**config.mk**
```make
export PLATFORM = asap7
export DESIGN_NAME = uart_tx_fifo_flat
export DESIGN_NICKNAME = d
export VERILOG_FILES = /design/src/rtl/uart_pkg.sv /design/src/rtl/uart_tx_fifo_if.sv /design/src/rtl/uart_tx_sync_fifo.sv /design/src/rtl/uart_tx_fifo.sv /design/src/flat_wrapper.sv
export SDC_FILE = /design/constraint.sdc
export NUM_CORES = 1
export LEC_CHECK = 0
export ABC_CLOCK_PERIOD_IN_PS = 396
export BUFFER_PORTS_ARGS = -buffer_cell BUFx2_ASAP7_75t_R
export CAP_MARGIN = 10
export CORE_ASPECT_RATIO = 0.6
export CORE_MARGIN = 1.2
export CORE_UTILIZATION = 61
export CORNER = TC
export DETAILED_ROUTE_END_ITERATION = 12
export PLACE_DENSITY = 0.81
export SYNTH_ARGS = -nofsm -noshare
export SYNTH_HDL_FRONTEND = slang
export SYNTH_SLANG_ARGS = --single-unit
```
**constraint.sdc**
```tcl
# times in ps, capacitances in fF
create_clock -name int_clk -period 396 [get_ports int_clk]
set_clock_uncertainty 10 [all_clocks]
set_input_delay 19.8 -clock int_clk [delete_from_list [all_inputs] [get_ports int_clk]]
set_output_delay 19.8 -clock int_clk [all_outputs]
set_load 10 [all_outputs]
```
**src/rtl/uart_pkg.sv**
```systemverilog
// Shared UART constants and the transmitter state encoding.
// The receiver imports the same clock/baud defaults so both ends agree on
// the bit period.
package uart_pkg;

  localparam int CLK_FREQ_DEFAULT = 12_000_000;
  localparam int BAUD_DEFAULT     = 115_200;

  // Whole oscillator cycles per serial bit; the fractional part is dropped.
  function automatic int clks_per_bit(input int clk_freq, input int baud);
    return clk_freq / baud;
  endfunction

  localparam int CLKS_PER_BIT_DEFAULT = clks_per_bit(CLK_FREQ_DEFAULT, BAUD_DEFAULT);

  // PARITY is only reachable when the parity build option is enabled.
  typedef enum logic [2:0] {
    IDLE   = 3'd0,
    START  = 3'd1,
    DATA   = 3'd2,
    PARITY = 3'd3,
    STOP   = 3'd4
  } tx_state_e;

endpackage

```
**src/rtl/uart_tx_fifo_if.sv**
```systemverilog
// Byte push channel into the UART transmitter: valid/ready handshake.
// The producer owns data/valid, the transmitter owns ready.
interface uart_tx_fifo_if;
  logic [7:0] tx_data;
  logic       tx_valid;
  logic       tx_ready;

  modport master (output tx_data, output tx_valid, input tx_ready);
  modport slave  (input tx_data, input tx_valid, output tx_ready);
endinterface

```
**src/rtl/uart_tx_sync_fifo.sv**
```systemverilog
// Small synchronous circular FIFO with first-word fall-through head.
// Pointers wrap naturally (depth is a power of two); count has one extra bit
// so that full and empty are distinct. Push when full and pop when empty are
// ignored, so a push into a full FIFO is refused even if a pop happens in the
// same cycle.
module uart_tx_sync_fifo #(
  parameter int WIDTH = 8,
  parameter int DEPTH = 4
) (
  input  logic                     clk,
  input  logic                     rst,
  input  logic                     push,
  input  logic [WIDTH-1:0]         push_data,
  input  logic                     pop,
  output logic [WIDTH-1:0]         head,
  output logic                     full,
  output logic                     empty,
  output logic [$clog2(DEPTH):0]   count
);

  localparam int AW = $clog2(DEPTH);
  localparam logic [AW:0] DEPTH_CNT = (AW + 1)'(DEPTH);

  logic [WIDTH-1:0] mem_q [DEPTH];
  logic [AW-1:0]    wr_ptr_q;
  logic [AW-1:0]    rd_ptr_q;
  logic [AW:0]      count_q;
  logic             do_push;
  logic             do_pop;

  assign full    = (count_q == DEPTH_CNT);
  assign empty   = (count_q == '0);
  assign do_push = push && !full;
  assign do_pop  = pop && !empty;
  assign head    = mem_q[rd_ptr_q];
  assign count   = count_q;

  // Storage needs no reset: an entry is only read after it has been written.
  always_ff @(posedge clk) begin
    if (do_push) begin
      mem_q[wr_ptr_q] <= push_data;
    end
  end

  // Pointer and occupancy bookkeeping; push+pop together leaves count alone.
  always_ff @(posedge clk or posedge rst) begin
    if (rst) begin
      wr_ptr_q <= '0;
      rd_ptr_q <= '0;
      count_q  <= '0;
    end else begin
      if (do_push) begin
        wr_ptr_q <= wr_ptr_q + AW'(1);
      end
      if (do_pop) begin
        rd_ptr_q <= rd_ptr_q + AW'(1);
      end
      case ({do_push, do_pop})
        2'b10:   count_q <= count_q + (AW + 1)'(1);
        2'b01:   count_q <= count_q - (AW + 1)'(1);
        default: count_q <= count_q;
      endcase
    end
  end

endmodule

```
**src/rtl/uart_tx_fifo.sv**
```systemverilog
// UART transmitter with input FIFO: 8N1 frames by default, 8E1 when the
// UART_TX_PARITY_EN macro is defined (adds a PARITY state after DATA).
// The line output is a register fed from the current state, so the start bit
// appears two edges after a byte is accepted into an idle transmitter.
module uart_tx_fifo
  import uart_pkg::*;
#(
  parameter int CLK_FREQ   = CLK_FREQ_DEFAULT,
  parameter int BAUD       = BAUD_DEFAULT,
  parameter int FIFO_DEPTH = 4
) (
  input  logic          int_clk,
  input  logic          rst,
  uart_tx_fifo_if.slave tx_if,
  output logic          uart_tx,
  output logic          tx_busy
);

  localparam int CLKS_PER_BIT = clks_per_bit(CLK_FREQ, BAUD);
  localparam int TW           = (CLKS_PER_BIT > 1) ? $clog2(CLKS_PER_BIT) : 1;
  localparam logic [TW-1:0] TIMER_LOAD = TW'(CLKS_PER_BIT - 1);
  localparam int AW           = $clog2(FIFO_DEPTH);
  localparam logic [AW:0] DEPTH_CNT = (AW + 1)'(FIFO_DEPTH);

  tx_state_e     state_q, state_d;
  logic [TW-1:0] timer_q, timer_d;
  logic [7:0]    shift_q, shift_d;
  logic [2:0]    bit_idx_q, bit_idx_d;
  logic          uart_tx_q, uart_tx_d;
`ifdef UART_TX_PARITY_EN
  logic          parity_q, parity_d;
`endif

  logic          fifo_push;
  logic          fifo_pop;
  logic [7:0]    fifo_head;
  logic          fifo_full;
  logic          fifo_empty;
  logic [AW:0]   fifo_count;
  logic          bit_done;

  // Ready is decoded from the registered count, i.e. before any same-cycle pop.
  assign tx_if.tx_ready = (fifo_count < DEPTH_CNT);
  assign fifo_push      = tx_if.tx_valid && !fifo_full;
  assign bit_done       = (timer_q == '0);
  assign uart_tx        = uart_tx_q;
  assign tx_busy        = (state_q != IDLE) || !fifo_empty;

  uart_tx_sync_fifo #(
    .WIDTH (8),
    .DEPTH (FIFO_DEPTH)
  ) u_fifo (
    .clk       (int_clk),
    .rst       (rst),
    .push      (fifo_push),
    .push_data (tx_if.tx_data),
    .pop       (fifo_pop),
    .head      (fifo_head),
    .full      (fifo_full),
    .empty     (fifo_empty),
    .count     (fifo_count)
  );

  // State, bit timer, shifter and line register.
  always_ff @(posedge int_clk or posedge rst) begin
    if (rst) begin
      state_q   <= IDLE;
      timer_q   <= '0;
      shift_q   <= '0;
      bit_idx_q <= '0;
      uart_tx_q <= 1'b1;
`ifdef UART_TX_PARITY_EN
      parity_q  <= 1'b0;
`endif
    end else begin
      state_q   <= state_d;
      timer_q   <= timer_d;
      shift_q   <= shift_d;
      bit_idx_q <= bit_idx_d;
      uart_tx_q <= uart_tx_d;
`ifdef UART_TX_PARITY_EN
      parity_q  <= parity_d;
`endif
    end
  end

  // Frame sequencing: pop a byte, then START, 8 DATA bits, [PARITY], STOP.
  always_comb begin
    state_d   = state_q;
    timer_d   = timer_q;
    shift_d   = shift_q;
    bit_idx_d = bit_idx_q;
    fifo_pop  = 1'b0;
`ifdef UART_TX_PARITY_EN
    parity_d  = parity_q;
`endif

    case (state_q)
      IDLE: begin
        if (!fifo_empty) begin
          state_d  = START;
          fifo_pop = 1'b1;
          shift_d  = fifo_head;
          timer_d  = TIMER_LOAD;
`ifdef UART_TX_PARITY_EN
          parity_d = ^fifo_head;
`endif
        end
      end

      START: begin
        if (bit_done) begin
          state_d   = DATA;
          bit_idx_d = '0;
          timer_d   = TIMER_LOAD;
        end else begin
          timer_d = timer_q - TW'(1);
        end
      end

      DATA: begin
        if (bit_done) begin
          timer_d = TIMER_LOAD;
          shift_d = {1'b0, shift_q[7:1]};
          if (bit_idx_q == 3'd7) begin
`ifdef UART_TX_PARITY_EN
            state_d = PARITY;
`else
            state_d = STOP;
`endif
          end else begin
            bit_idx_d = bit_idx_q + 3'd1;
          end
        end else begin
          timer_d = timer_q - TW'(1);
        end
      end

`ifdef UART_TX_PARITY_EN
      PARITY: begin
        if (bit_done) begin
          state_d = STOP;
          timer_d = TIMER_LOAD;
        end else begin
          timer_d = timer_q - TW'(1);
        end
      end
`endif

      STOP: begin
        if (bit_done) begin
          // Chain straight into the next start bit when more bytes wait.
          if (!fifo_empty) begin
            state_d  = START;
            fifo_pop = 1'b1;
            shift_d  = fifo_head;
            timer_d  = TIMER_LOAD;
`ifdef UART_TX_PARITY_EN
            parity_d = ^fifo_head;
`endif
          end else begin
            state_d = IDLE;
            timer_d = '0;
          end
        end else begin
          timer_d = timer_q - TW'(1);
        end
      end

      default: begin
        state_d = IDLE;
        timer_d = '0;
      end
    endcase
  end

  // Line level for the next cycle, taken from the current state.
  always_comb begin
    uart_tx_d = 1'b1;
    case (state_q)
      START:   uart_tx_d = 1'b0;
      DATA:    uart_tx_d = shift_q[0];
`ifdef UART_TX_PARITY_EN
      PARITY:  uart_tx_d = parity_q;
`endif
      default: uart_tx_d = 1'b1;
    endcase
  end

endmodule
```
**src/flat_wrapper.sv**
```systemverilog
// flat-port wrapper written by rule: the top's interface ports become plain ports
module uart_tx_fifo_flat import uart_pkg::*;
#(
  parameter int CLK_FREQ   = CLK_FREQ_DEFAULT,
  parameter int BAUD       = BAUD_DEFAULT,
  parameter int FIFO_DEPTH = 4
)
  (int_clk, rst, uart_tx, tx_busy, tx_if_tx_data, tx_if_tx_valid, tx_if_tx_ready);
  uart_tx_fifo_if tx_if_i ();
  input  logic int_clk;
  input  logic rst;
  output logic uart_tx;
  output logic tx_busy;
  input wire logic [$bits(tx_if_i.tx_data)-1:0] tx_if_tx_data;
  input wire logic [$bits(tx_if_i.tx_valid)-1:0] tx_if_tx_valid;
  output wire logic [$bits(tx_if_i.tx_ready)-1:0] tx_if_tx_ready;
  assign tx_if_i.tx_data = tx_if_tx_data;
  assign tx_if_i.tx_valid = tx_if_tx_valid;
  assign tx_if_tx_ready = tx_if_i.tx_ready;
  uart_tx_fifo #(.CLK_FREQ(CLK_FREQ), .BAUD(BAUD), .FIFO_DEPTH(FIFO_DEPTH)) u_core (.int_clk(int_clk), .rst(rst), .tx_if(tx_if_i), .uart_tx(uart_tx), .tx_busy(tx_busy));
endmodule
```
Word-level counts from Yosys, hierarchy flattened

Memories as Yosys holds them, arrays and structs flattened.
Cells that the tools add are included.

Input bits: 11
Output and inout bits: 3
Memories: 1
Logic and storage cells: 73
Flip-flop bits (word level): 29
RAM bits: 32

Add/subtract/negate cells: 6
Equality and inequality tests: 13
Order comparisons: 1
Reduce and logical (&&, ||, !) cells: 17
Multiplexer cells: 27

Memory list:

| name                | depth | bits a word | read ports | clocked after memory_dff | wr ports | RTL line                | source |
|---|---|---|---|---|---|---|---|
| u_core.u_fifo.mem_q | 4     | 8           | 1          | 0                        | 1        | uart_tx_sync_fifo.sv:24 | `logic [WIDTH-1:0] mem_q [DEPTH];` |

Operators with widths:

| cell                                                                   | number |
|---|---|
| 7-bit 2-to-1 mux                                                       | 4 |
| 3-bit 2-to-1 mux                                                       | 8 |
| 8-bit 2-to-1 mux                                                       | 3 |
| 8-bit case mux with 3 select lines                                     | 1 |
| 7-bit case mux with 3 select lines                                     | 1 |
| 3-bit case mux with 2 select lines                                     | 2 |
| 3-bit case mux with 4 select lines                                     | 1 |
| 3-bit equality test (second input constant)                            | 3 |
| 2-bit by 1-bit != test with 1-bit output (second input constant)       | 4 |
| 7-bit zero test                                                        | 1 |
| 7-bit by 1-bit subtractor with 7-bit output (second input constant)    | 1 |
| 3-bit by 1-bit adder with 3-bit output (second input constant)         | 2 |
| 3-bit zero test                                                        | 2 |
| 3-bit nonzero test                                                     | 2 |
| 1-bit 2-to-1 mux                                                       | 5 |
| 5-bit AND reduction                                                    | 1 |
| 2-bit by 1-bit adder with 2-bit output (second input constant)         | 2 |
| 2-bit != test (second input constant)                                  | 2 |
| 1-bit case mux with 2 select lines                                     | 2 |
| 4-bit AND reduction                                                    | 1 |
| 2-bit nonzero test                                                     | 2 |
| 3-bit by 1-bit equality test with 1-bit output (second input constant) | 1 |
| 3-bit by 2-bit equality test with 1-bit output (second input constant) | 1 |
| 1-bit logical AND                                                      | 3 |
| other kinds (8)                                                        | 9 |

Depth between registers and ports, before layout

Gate-level depths: netlist of run 1.

Depth in word-level cells: 7
Depth in mapped cells: 8
Gate-level depth less buffers: 5

Hierarchy

From an unflattened synthesis of run 1, not the netlist that was laid out.

Cell total of the unflattened synthesis: 359
Area, all modules: 48.187 µm²

Modules (own cells, without submodules):

| module            | area an instance (µm²) | instances | cells an instance | seq. area each (µm²) |
|---|---|---|---|---|
| uart_tx_sync_fifo | 27.994                 | 1         | 214               | 11.985 |
| uart_tx_fifo      | 20.193                 | 1         | 145               | 8.340 |

Worst setup path after synthesis of run 1

No wires, ideal clock.

Kind: register -> register
Start point: register u_core.u_fifo.count_q[2] (netlist: u_core.u_fifo.count[2])
End point: register u_core.timer_q[4]
Data arrival time: 307.7 ps
Cell stages (with the launch flop): 6
Path buffers: 0
Path slack: 70.2 ps
Period minus slack after synthesis: 325.8 ps
Setup time: 8.1 ps
Required time: 377.9 ps
Cells stage by stage: DFFASRHQNx1 -> AND3x1 -> NAND2x2 -> AND5x1 -> XNOR2x2 -> AND2x2

Longest elaborated chain between the ends: 2

Ends and longest elaborated chain:

| element                        | RTL line                | source |
|---|---|---|
| start: declaration             | uart_tx_sync_fifo.sv:27 | `logic [AW:0] count_q;` |
| start signal: assignment       | uart_tx_sync_fifo.sv:59 | `2'b10: count_q <= count_q + (AW + 1)'(1);` |
| start signal: assignment       | uart_tx_sync_fifo.sv:60 | `2'b01: count_q <= count_q - (AW + 1)'(1);` |
| start signal: assignment       | uart_tx_sync_fifo.sv:61 | `default: count_q <= count_q;` |
| 3-bit zero test                | uart_tx_sync_fifo.sv:32 | `assign empty = (count_q == '0);` |
| 2-bit != test (no source line) | --                      |  |
| end signal: assignment         | uart_tx_fifo.sv:77      | `timer_q <= timer_d;` |
| end: declaration               | uart_tx_fifo.sv:26      | `logic [TW-1:0] timer_q, timer_d;` |

Every way passes these cells.
A chain may end at the register's enable or synchronous reset.

Final worst setup path of run 1

Start point: register u_core.u_fifo.count_q[0] (netlist: u_core.u_fifo.count[0])
End point: memory u_core.u_fifo.mem_q[2][1]

Longest elaborated chain between the ends: 6

Ends and longest elaborated chain:

| element                                    | RTL line                                    | source |
|---|---|---|
| 3-bit equality test (*)                    | uart_tx_sync_fifo.sv:31                     | `assign full = (count_q == DEPTH_CNT);` |
| 1-bit zero test (*)                        | uart_tx_sync_fifo.sv:33, uart_tx_fifo.sv:44 |  |
| 1-bit logical AND                          | uart_tx_fifo.sv:44                          | `assign fifo_push = tx_if.tx_valid && !fifo_full;` |
| 1-bit logical AND (*)                      | uart_tx_sync_fifo.sv:33                     | `assign do_push = push && !full;` |
| 1-bit 2-to-1 mux (*)                       | uart_tx_sync_fifo.sv:40                     | `if (do_push) begin` |
| 1-bit 2-to-1 mux (implied by the code) (*) | uart_tx_sync_fifo.sv:41                     | `mem_q[wr_ptr_q] <= push_data;` |
| end: declaration                           | uart_tx_sync_fifo.sv:24                     |  |

Every way passes the cells marked *; elsewhere a longest branch is shown, timed or not.

==> summary.txt, run 1 <==
Run status
  • Status: completed

Worst setup path
  • FF-to-FF path depth: 5
  • Crit Path Category: reg -> reg
  • Worst Setup End Kind: flip-flop
  • Reg2Reg Launch Point: u_core.u_fifo.count[0]$_DFFE_PP0P_
  • R2R Setup Slk: 80 ps
  • RR Endpoint: u_core.u_fifo.mem_q[2][1]$_DFFE_PP_
  • Critical path data arrival time: 364 ps
  • Worst path buffer plus inverter count: 0
  • CP Max Fanout: 16
  • Crit path cell chain: NAND2x1, OA21x2, AND3x1, NOR2x1, AO21x1
  • CP Launch Point: u_core.u_fifo.count[0]$_DFFE_PP0P_
  • CP delay by family, top: simple AND/OR/NAND/NOR gates
  • WP depth: 5
  • Slowest CP cell: AND3x1
  • Worst path max stage delay: 90 ps
  • CP Launch Type: flip-flop
  • Critical Path RT: 444 ps
  • CP Capture Point: u_core.u_fifo.mem_q[2][1]$_DFFE_PP_

Yosys
  • Dominant cells by area after synthesis: DFFASRHQNx1, DFFHQNx1, AO21x1
  • Synth top area share: 0.235
  • Synthesis Warnings: 1
  • Part of the Yosys area used for sequential elements: 0.435
  • Number of synthesized register bits: 61
  • Post-Syn Area: 46.8 sq um
  • Synth unique cells: 38
  • Synth area leader: DFFASRHQNx1
  • Syn Inst Count: 330
  • Syn Area/Cell: 0.142 sq um

Clocking
  • Clock sinks: 61
  • Clock tree buffer depth: 2
  • Clock slew at reported path FFs: 20 ps
  • Post-CTS setup repair buffer count: 0
  • Clk Latency, worst-skew pair: 63 ps
  • # resized after CTS: 0
  • CTS H-tree lvls: 3
  • CTS buffer count: 9
  • CTS tree: done
  • Root Driver: BUFx4

Finish
  • Layout Nets: 400
  • Antenna cells: 0
  • Layout area overhead: 11.4%
  • Post-layout util: 0.716
  • Most common library cell in the layout ignoring fill and taps: AO21x1
  • Share of post-route cells with drive strength above 1: 0.310
  • Most frequent cells in the layout: AO21x1, BUFx2, DFFHQNx1, DFFASRHQNx1, TIEHIx1

Die
  • Die height: 9.18 um
  • Die area: 126 sq um
  • Chip width: 13.7 um
  • Ports: 14
  • Core area: 72.8 sq um
  • Starting Density: 0.642
  • FP Rows: 24

GRT
  • Gr usage total: 0.0811
  • Largest net degree at the start of global routing: 30
  • Total gr overflow: 0
  • First-pass GRT wire length: 1310 um
  • Vias in the first global route: 2697

Pwr
  • Net switching power: 0.215 mW
  • Sw Share: 0.324
  • P_leak: 42.9 nW
  • Clock group share of total power: 0.196
  • Combinational share of power: 0.337
  • Cell internal pwr: 0.448 mW
  • Power Dens Cells: 12700 mW/mm^2
  • Flop pwr share: 0.467
  • Peak supply drop: 6.20 mV

Timing
  • RSZ-0062 raised after global routing: no
  • Final Cycle Share: 0.797
  • Setup tns final: 0 ps
  • Worst slew margin: 0.525
  • Achievable Freq: 3170 MHz
  • Fin. max-slew vios: 0
  • Final setup viols: 0
  • Final hold vios: 0
  • Min Tclk post-route: 316 ps
  • Worst-margin pin slew: 152 ps

Detailed routing
  • DRC: 0
  • Router iterations before antenna repair: 2
  • Iter 0 DRT Violations: 147
  • Via count: 3200
  • DRT Wirelength: 805 um
  • Post-route ant nets: 0
  • DR vias/cell: 7.24
  • WL/cell: 1.82 um

Placed design
  • Dpl hpwl: 577 um
  • GP Congestion: 0.578
  • Port Buffer Count: 13

Job
  • Max-Cap Viols: 0

Min path
  • Worst min-delay path class: in -> reg
[routing by layer]
| metal | wire [um] | global-route usage | vias up |
|---|---|---|---|
| M7 | 0 | 0 | - |
| M6 | 0 | 0 | 0 |
| M5 | 17 | 0.0180 | 0 |
| M4 | 111 | 0.0387 | 18 |
| M3 | 327 | 0.124 | 230 |
| M2 | 348 | 0.219 | 1727 |
| M1 | - | - | 1225 |
[metrics by stage]
stage               hold WS, ps  worst slack [ps]  cells  power [mW]  cell area (sq um)
floorplan                  18.0              70.2    358       0.515               48.0
global placement           39.9              90.9    403       0.530               48.8
detailed placement         40.2              87.8    403       0.532               48.8
CTS                       0.847              87.0    439       0.661               51.9
global route               1.20              69.8    442       0.684               52.1
finish                     2.20              80.3    442       0.663               52.1
[tightest hold or removal path: cells and delay by family]
kind            cells  cell delay, ps
compound gates      1              17
buf+inv             2              35
simple gates        1              17
[cell usage after synthesis (all sizes together)]
cell        n
AO21       53
DFFHQN     32
DFFASRHQN  29
NOR2       27
INV        24
BUF        20
OAI21      19
NAND2      16
OR2        13
OR3        12
AND3       11
OA21       11
AND2       10
AND4       10
AOI211      8
AOI21       7
OA211       7
XNOR2       6
AND5        4
OA22        3
NAND3       2
XOR2        2
AO211       1
AO32        1
NOR3        1
TIEHI       1
[sequential cells by signal (all words and copies together) (netlist names)]
name	count
u_core.u_fifo.mem_q	32
u_core.shift_q	8
u_core.timer_q	7
u_core.bit_idx_q	3
u_core.state_q	3
u_core.u_fifo.count	3
u_core.u_fifo.rd_ptr_q	2
u_core.u_fifo.wr_ptr_q	2
u_core.uart_tx	1
[power by group through the flow]
stage | registers, mW | clock network [mW] | logic, mW
after CTS | 0.310 | 0.130 | 0.221
after global routing | 0.313 | 0.137 | 0.235
after floorplan | 0.316 | 0 | 0.198
final | 0.310 | 0.130 | 0.223
after detailed placement | 0.316 | 0 | 0.216
after global placement | 0.315 | 0 | 0.215
[area by class of cell]
class / instances / area (sq um)
well taps: 48 / 1.40
clock inverters: 1 / 0.0729
repair buffers: 40 / 3.03
flip-flops and latches: 61 / 20.3
tie cells: 29 / 1.27
fillers: 357 / 20.7
multi-input cells: 224 / 23.4
inverters: 24 / 1.05
clock buffers: 15 / 1.52
[cells by family after synthesis]
logic type / after synthesis / share of synthesized area
AOI/OAI and AO/OA: 110 / 0.253
xor gates and xnor gates: 8 / 0.0278
other: 1 / 0.000935
and+or+nand+nor: 106 / 0.221
DFF: 61 / 0.435
buffers and inverters: 44 / 0.0630
[repair_timing]
item                       CTS  global route
setup endpoints to repair    0             0
hold buffers                20             3
hold endpoints to repair    62             3
[worst min path at each step]
stage / from / endpoint / slack, ps / depth (start not counted)
CTS: tx_if_tx_data[0] / u_core.u_fifo.mem_q[3][0]$_DFFE_PP_ / 0.8 / 4
finish: tx_if_tx_data[0] / u_core.u_fifo.mem_q[3][0]$_DFFE_PP_ / 2 / 4
detailed placement: tx_if_tx_data[4] / u_core.u_fifo.mem_q[0][4]$_DFFE_PP_ / 40 / 2
global route: tx_if_tx_data[1] / u_core.u_fifo.mem_q[3][1]$_DFFE_PP_ / 1 / 4
floorplan: tx_if_tx_data[5] / u_core.u_fifo.mem_q[0][5]$_DFFE_PP_ / 18 / 1
global placement: tx_if_tx_data[4] / u_core.u_fifo.mem_q[0][4]$_DFFE_PP_ / 40 / 2
No activity file was read; power rests on OpenSTA's default activity.
==> inputs of run 2 (changes only) <==
ABC_CLOCK_PERIOD_IN_PS = 280   (was 396)
CORE_UTILIZATION = 55   (was 61)
PLACE_DENSITY = 0.77   (was 0.81)
clock period = 280 ps   (was 396 ps; I/O delays follow)
==> summary.txt, run 2 (synthesis gave the netlist of run 1 again) <==
Timing
  • Achievable Freq: 3620 MHz (was 3170 MHz)
  • Final Cycle Share: 0.987 (was 0.797)
  • Final setup viols: 0 (unchanged)
  • Min Tclk post-route: 276 ps (was 316 ps)
  • Worst-margin pin slew: 96.2 ps (was 152 ps)
  • Worst slew margin: 0.699 (was 0.525)
  • Fin. max-slew vios: 0 (unchanged)
  • Final hold vios: 0 (unchanged)

Placed design
  • Port Buffer Count: 13 (unchanged)
  • Dpl hpwl: 619 um (was 577 um)
  • DP Area: 51.7 sq um (was 48.8 sq um)
  • Dpl cells: 431 (was 403)
  • GP Congestion: 0.571 (was 0.578)

GRT
  • Gr usage total: 0.0814 (was 0.0811)
  • Largest net degree at the start of global routing: 30 (unchanged)
  • Total gr overflow: 0 (unchanged)
  • Vias in the first global route: 2948 (was 2697)
  • First-pass GRT wire length: 1400 um (was 1310 um)

Detailed routing
  • Iter 0 DRT Violations: 61 (was 147)
  • DRC: 0 (unchanged)
  • Post-route ant nets: 0 (unchanged)
  • DRT Wirelength: 868 um (was 805 um)
  • Router iterations before antenna repair: 2 (unchanged)
  • WL M4: 112 um (was 111 um)
  • DR top layer: M5 (unchanged)
  • WL/cell: 1.79 um (was 1.82 um)
  • DR vias/cell: 6.96 (was 7.24)
  • DRT M2 WL: 376 um (was 348 um)
  • Via count: 3384 (was 3200)
  • M3 wire len: 363 um (was 327 um)

Finish
  • Non-Filler Instances: 486 (was 442)
  • Layout Nets: 442 (was 400)
  • Filler instances: 425 (was 357)
  • Most common library cell in the layout ignoring fill and taps: AO21x1 (unchanged)
  • Design Area, Final: 56.3 sq um (was 52.1 sq um)
  • Top reg by flops: u_core.u_fifo.mem_q (unchanged)
  • Biggest regs: u_core.u_fifo.mem_q: 32 flops, u_core.shift_q: 8 flops, u_core.timer_q: 7 flops (unchanged)
  • Max reg flops: 32 (unchanged)
  • Share of post-route cells with drive strength above 1: 0.390 (was 0.310)
  • Antenna cells: 0 (unchanged)
  • Most frequent cells in the layout: AO21x1, BUFx2, DFFHQNx1, BUFx3 (was AO21x1, BUFx2, DFFHQNx1, DFFASRHQNx1, TIEHIx1)
  • Layout area overhead: 20.4% (was 11.4%)

Clocking
  • Clock tree buffer depth: 2 (unchanged)
  • CTS H-tree lvls: 3 (unchanged)
  • Clock slew at reported path FFs: 20 ps (about the same)
  • Clk Latency, worst-skew pair: 62 ps (was 63 ps)
  • Root Driver: BUFx4 (unchanged)
  • CTS buffer count: 9 (unchanged)
  • CTS tree: done (unchanged)
  • Clock sinks: 61 (unchanged)

Worst setup path
  • CP delay by family, top: flip-flops (was simple AND/OR/NAND/NOR gates)
  • CP Max Fanout: 16 (unchanged)
  • Slowest CP cell: DFFASRHQNx1 (was AND3x1)
  • Worst path buffer plus inverter count: 2 (was 0)
  • Crit Path Category: reg -> reg (unchanged)
  • Critical path data arrival time: 324 ps (was 364 ps)
  • Worst path max stage delay: 80 ps (was 90 ps)
  • CP Launch Type: flip-flop (unchanged)
  • Worst Setup End Kind: flip-flop (unchanged)
  • Crit path cell chain: NAND2x1, OA21x2, AND3x1, BUFx6f, NOR2x1, AO21x1, BUFx2 (was NAND2x1, OA21x2, AND3x1, NOR2x1, AO21x1)
  • Critical Path RT: 328 ps (was 444 ps)

Die
  • Starting Density: 0.586 (was 0.642)
  • Die area: 136 sq um (was 126 sq um)
  • FP Rows: 25 (was 24)
  • Die height: 9.54 um (was 9.18 um)
  • Core area: 79.8 sq um (was 72.8 sq um)
  • Chip width: 14.3 um (was 13.7 um)
  • Ports: 14 (unchanged)

Pwr
  • Net switching power: 0.322 mW (was 0.215 mW)
  • Sw Share: 0.324 (about the same)
  • Combinational share of power: 0.386 (was 0.337)
  • P_leak: 50.1 nW (was 42.9 nW)
  • Power Dens Cells: 17700 mW/mm^2 (was 12700 mW/mm^2)
  • Peak supply drop: 4.75 mV (was 6.20 mV)
  • Flop pwr share: 0.438 (was 0.467)
  • Clock group share of total power: 0.177 (was 0.196)
  • Cell internal pwr: 0.673 mW (was 0.448 mW)

Run status
  • Status: completed (unchanged)

Job
  • Max-Cap Viols: 0 (unchanged)

Min path
  • Worst min-delay path class: in -> async (was in -> reg)
[run 2: cell count changes in the layout (fill, tap and decap cells not counted), moves of 2 or more]
cell	change
BUFx3	+28
NOR2x2	+2
BUFx6f	+4
NOR2x1	-2
BUFx4f	+2
BUFx2	+10
[run 2: cell type report]
class                   instances  area (sq um)  area share
repair buffers                 82          6.79       0.121
inverters                      24          1.06      0.0189
clock buffers                  15          1.44      0.0256
clock inverters                 1        0.0729     0.00130
flip-flops and latches         61          20.3       0.361
well taps                      50          1.46      0.0259
multi-input cells             224          23.9       0.424
tie cells                      29          1.27      0.0225
[run 2: path summary, 6_finish.rpt]
kind | from | end | slack [ps] | cells past startpoint
max | u_core.u_fifo.count[1]$_DFFE_PP0P_ | u_core.u_fifo.mem_q[2][4]$_DFFE_PP_ | 4 | 7
min in group int_clk | tx_if_tx_valid | u_core.u_fifo.count[0]$_DFFE_PP0P_ | 15 | 4
min reg2reg | u_core.shift_q[0]$_DFFE_PP0P_ | u_core.uart_tx$_DFF_PP1_ | 47 | 1
max in group asynchronous | rst | u_core.uart_tx$_DFF_PP1_ | 206 | 5
max reg2reg | u_core.u_fifo.count[1]$_DFFE_PP0P_ | u_core.u_fifo.mem_q[2][4]$_DFFE_PP_ | 4 | 7
min | rst | u_core.shift_q[7]$_DFFE_PP0P_ | 6 | 5
[run 2: repair_timing]
item,4_1_cts,5_1_grt
hold buffers,34,1
resized for setup,0,6
hold endpoints to repair,63,1
endpoints found under the setup margin,0,15
setup buffers,0,4
[run 2: layer usage]
metal,vias up,GRT usage
M1,1308,-
M5,0,0.0178
M7,-,0
M3,230,0.134
M2,1829,0.212
M6,0,0
M4,17,0.0342
[run 2: worst min-delay path: stages]
cell and delay [ps]:
BUFx2 15, BUFx2 17, BUFx2 17, INVx1 7, BUFx3 41
[run 2: metrics by stage]
| step | setup TNS, ps | worst slack [ps] | hold WS [ps] | power, mW | util |
|---|---|---|---|---|---|
| final | 0 | 3.76 | 6.07 | 0.995 | 0.705 |
| after detailed placement | 0 | 5.86 | 32.3 | 0.781 | 0.647 |
| after global routing | -2.74 | -1.25 | 8.12 | 1.03 | 0.705 |
| after global placement | 0 | 10.4 | 32.2 | 0.777 | 0.647 |
| after floorplan | -751 | -45.0 | 11.4 | 0.749 | - |
| after CTS | 0 | 4.12 | 0.195 | 0.978 | 0.697 |
[run 2: power groups by stage]
stage | Clock (mW) | Sequential [mW] | Combinational [mW]
4_1_cts | 0.176 | 0.435 | 0.367
3_3_place_gp | 0 | 0.442 | 0.334
6_report | 0.176 | 0.436 | 0.384
5_1_grt | 0.186 | 0.440 | 0.402
2_1_floorplan | 0 | 0.447 | 0.301
3_5_place_dp | 0 | 0.443 | 0.338
==> inputs of run 3 (changes only) <==
ABC_AREA = 1   (was unset)
CORE_UTILIZATION = 56   (was 55)
PLACE_DENSITY = 0.78   (was 0.77)
==> summary.txt, run 3 <==
Timing
  • Achievable Freq: 3700 MHz (was 3620 MHz)
  • RSZ-0062 raised after global routing: no
  • Setup tns final: 0 ps (unchanged)
  • Final hold slack: 3.10 ps (was 6.07 ps)
  • Worst slew margin: 0.731 (was 0.699)
  • Final Cycle Share: 0.965 (was 0.987)
  • Final hold vios: 0 (unchanged)
  • Final setup viols: 0 (unchanged)
  • Fin. max-slew vios: 0 (unchanged)
  • Worst-margin pin slew: 85.9 ps (was 96.2 ps)
  • Setup WS post-layout: 9.86 ps (was 3.76 ps)
  • Min Tclk post-route: 270 ps (was 276 ps)

Die
  • Die height: 9.51 um (was 9.54 um)
  • Die area: 136 sq um (about the same)
  • Core area: 79.5 sq um (was 79.8 sq um)
  • Ports: 14 (unchanged)
  • FP Rows: 25 (unchanged)
  • Chip width: 14.3 um (about the same)
  • Starting Density: 0.594 (was 0.586)

Worst setup path
  • Worst Setup End Kind: flip-flop (unchanged)
  • CP Launch Type: flip-flop (unchanged)
  • Critical Path RT: 314 ps (was 328 ps)
  • Crit Path Category: reg -> reg (unchanged)
  • R2R Setup Slk: 10 ps (was 4 ps)
  • CP Max Fanout: 8 (was 16)
  • Critical path data arrival time: 304 ps (was 324 ps)

Finish
  • Antenna cells: 0 (unchanged)
  • Design Area, Final: 57.1 sq um (was 56.3 sq um)
  • Max reg flops: 32 (unchanged)
  • Biggest regs: u_core.u_fifo.mem_q: 32 flops, u_core.shift_q: 8 flops, u_core.timer_q: 7 flops (unchanged)
  • Most frequent cells in the layout: AO21x1, NOR2x1, BUFx2, BUFx3, DFFHQNx1 (was AO21x1, BUFx2, DFFHQNx1, BUFx3)
  • Layout Nets: 451 (was 442)
  • Post-layout util: 0.718 (was 0.705)
  • Most common library cell in the layout ignoring fill and taps: AO21x1 (unchanged)
  • Top reg by flops: u_core.u_fifo.mem_q (unchanged)
  • Layout area overhead: 20.9% (was 20.4%)
  • Share of post-route cells with drive strength above 1: 0.339 (was 0.390)

GRT
  • Largest net degree at the start of global routing: 22 (was 30)
  • Total gr overflow: 0 (unchanged)
  • First-pass GRT wire length: 1410 um (was 1400 um)
  • Vias in the first global route: 2911 (was 2948)
  • Gr usage total: 0.0804 (was 0.0814)

Detailed routing
  • Iter 0 DRT Violations: 77 (was 61)
  • Post-route ant nets: 0 (unchanged)
  • DR vias/cell: 6.56 (was 6.96)
  • M3 wire len: 373 um (was 363 um)
  • Via count: 3245 (was 3384)
  • DRT M2 WL: 367 um (was 376 um)
  • DRC: 0 (unchanged)
  • WL M4: 94 um (was 112 um)
  • DRT Wirelength: 847 um (was 868 um)
  • Router iterations before antenna repair: 4 (was 2)
  • WL/cell: 1.71 um (was 1.79 um)

Yosys
  • Synth area leader: DFFASRHQNx1 (unchanged)
  • Synth async-reset ratio: 0.475 (unchanged)
  • Syn Inst Count: 337 (was 330)
  • Syn Area/Cell: 0.140 sq um (was 0.142 sq um)
  • Synth top area share: 0.233 (was 0.235)
  • Post-Syn Area: 47.2 sq um (was 46.8 sq um)
  • Number of synthesized register bits: 61 (unchanged)
  • Dominant cells by area after synthesis: DFFASRHQNx1, DFFHQNx1, NOR2x1 (was DFFASRHQNx1, DFFHQNx1, AO21x1)
  • Synth unique cells: 30 (was 38)
  • Ys flop type: DFFHQNx1 (unchanged)
  • Commonest cells post-synth: NOR2x1, AO21x1, INVx1, DFFHQNx1, DFFASRHQNx1 (was AO21x1, DFFHQNx1, DFFASRHQNx1, NOR2x1, INVx1)
  • Part of the Yosys area used for sequential elements: 0.431 (was 0.435)
  • Synthesis Warnings: 1 (unchanged)
  • Count leader, synth: NOR2x1 (was AO21x1)

Min path
  • Worst min-delay path class: in -> reg (was in -> async)

Clocking
  • CTS buffer count: 9 (unchanged)
  • Clock tree buffer depth: 2 (unchanged)
  • Root Driver: BUFx4 (unchanged)
  • CTS tree: done (unchanged)
  • Clock slew at reported path FFs: 22 ps (was 20 ps)
  • CTS H-tree lvls: 3 (unchanged)
  • Clock sinks: 61 (unchanged)
  • Clk Latency, worst-skew pair: 62 ps (about the same)

Pwr
  • Power Dens Cells: 17400 mW/mm^2 (was 17700 mW/mm^2)
  • Peak supply drop: 4.30 mV (was 4.75 mV)
  • P_leak: 51.6 nW (was 50.1 nW)

Run status
  • Status: completed (unchanged)

Placed design
  • GP Congestion: 0.581 (was 0.571)
  • Dpl hpwl: 616 um (was 619 um)
  • DP Worst Slack: 2.86 ps (was 5.86 ps)
  • Port Buffer Count: 13 (unchanged)
  • DP Area: 52.3 sq um (was 51.7 sq um)

Job
  • Max-Cap Viols: 0 (unchanged)
run 3: cell count changes after synthesis, sizes merged, moves of 5 or more:
cell	previous run	this run
NOR2	27	48
NAND2	16	31
OA21	11	26
OR2	13	1
INV	24	35
OR3	12	1
AND4	10	0
OAI22	0	10
AND2	10	1
OA211	7	0
AO21	53	47
AOI211	8	2
BUF	20	15
run 3: final timing paths:
path	startpoint	to	cells after the start
min in group asynchronous	rst	u_core.bit_idx_q[0]$_DFFE_PP0P_	6
max in group asynchronous	rst	u_core.uart_tx$_DFF_PP1_	6
hold / removal	tx_if_tx_valid	u_core.u_fifo.wr_ptr_q[0]$_DFFE_PP0P_	4
setup reg to reg	u_core.timer_q[2]$_DFFE_PP0P_	u_core.u_fifo.rd_ptr_q[0]$_DFFE_PP0P_	6
hold reg to reg	u_core.shift_q[0]$_DFFE_PP0P_	u_core.uart_tx$_DFF_PP1_	1
setup / recovery	u_core.timer_q[2]$_DFFE_PP0P_	u_core.u_fifo.rd_ptr_q[0]$_DFFE_PP0P_	6
run 3: worst max-delay path, stage by stage, from the launching register on:
cell and delay (ps):
DFFASRHQNx1 72, NAND2x1 31, NOR2x2 20, NAND2x2 27
AOI21x1 30, BUFx3 29, XOR2x2 32
run 3: timing repair:
item                       4_1_cts  5_1_grt
hold endpoints to repair        40        0
pin swaps                        3        2
gates resized for setup          3        2
setup buffers                    5        4
setup endpoints to repair        1       13
hold buffers                    27        0
run 3: report_power, final:
| group | internal, mW | switching [mW] | total (mW) |
|---|---|---|---|
| logic | 0.175 | 0.169 | 0.343 |
| clock network | 0.122 | 0.0970 | 0.219 |
| registers | 0.372 | 0.0597 | 0.432 |
| total | 0.669 | 0.325 | 0.994 |
run 3: metal layers:
| layer | track usage | share of wire |
|---|---|---|
| M2 | 0.206 | 0.43 |
| M6 | 0 | 0 |
| M4 | 0.0299 | 0.11 |
| M5 | 0.0152 | 0.014 |
| M7 | 0 | 0 |
| M3 | 0.140 | 0.44 |
run 3: layout make-up:
cell class                      count  area [sq um]
Tap cell                           50          1.46
Timing Repair Buffer               79          6.81
Fill cell                         379          22.4
Clock inverter                      2         0.146
Multi-Input combinational cell    225          23.6
Sequential cell                    61          20.3
Clock buffer                       14          1.82
Inverter                           35          1.63
Tie cell                           29          1.27
run 3: cell families after synthesis:
family | share of synthesized area
AOI/OAI and AO/OA | 0.264
xor gates and xnor gates | 0.0241
buffers and inverters | 0.0748
DFF | 0.431
other | 0.000927
and+or+nand+nor | 0.206
run 3: through the flow:
step | std cells | power [mW]
3_3_place_gp | 444 | 0.762
5_1_grt | 495 | 1.02
4_1_cts | 491 | 0.992
3_5_place_dp | 444 | 0.768
6_report | 495 | 0.994
2_1_floorplan | 365 | 0.740
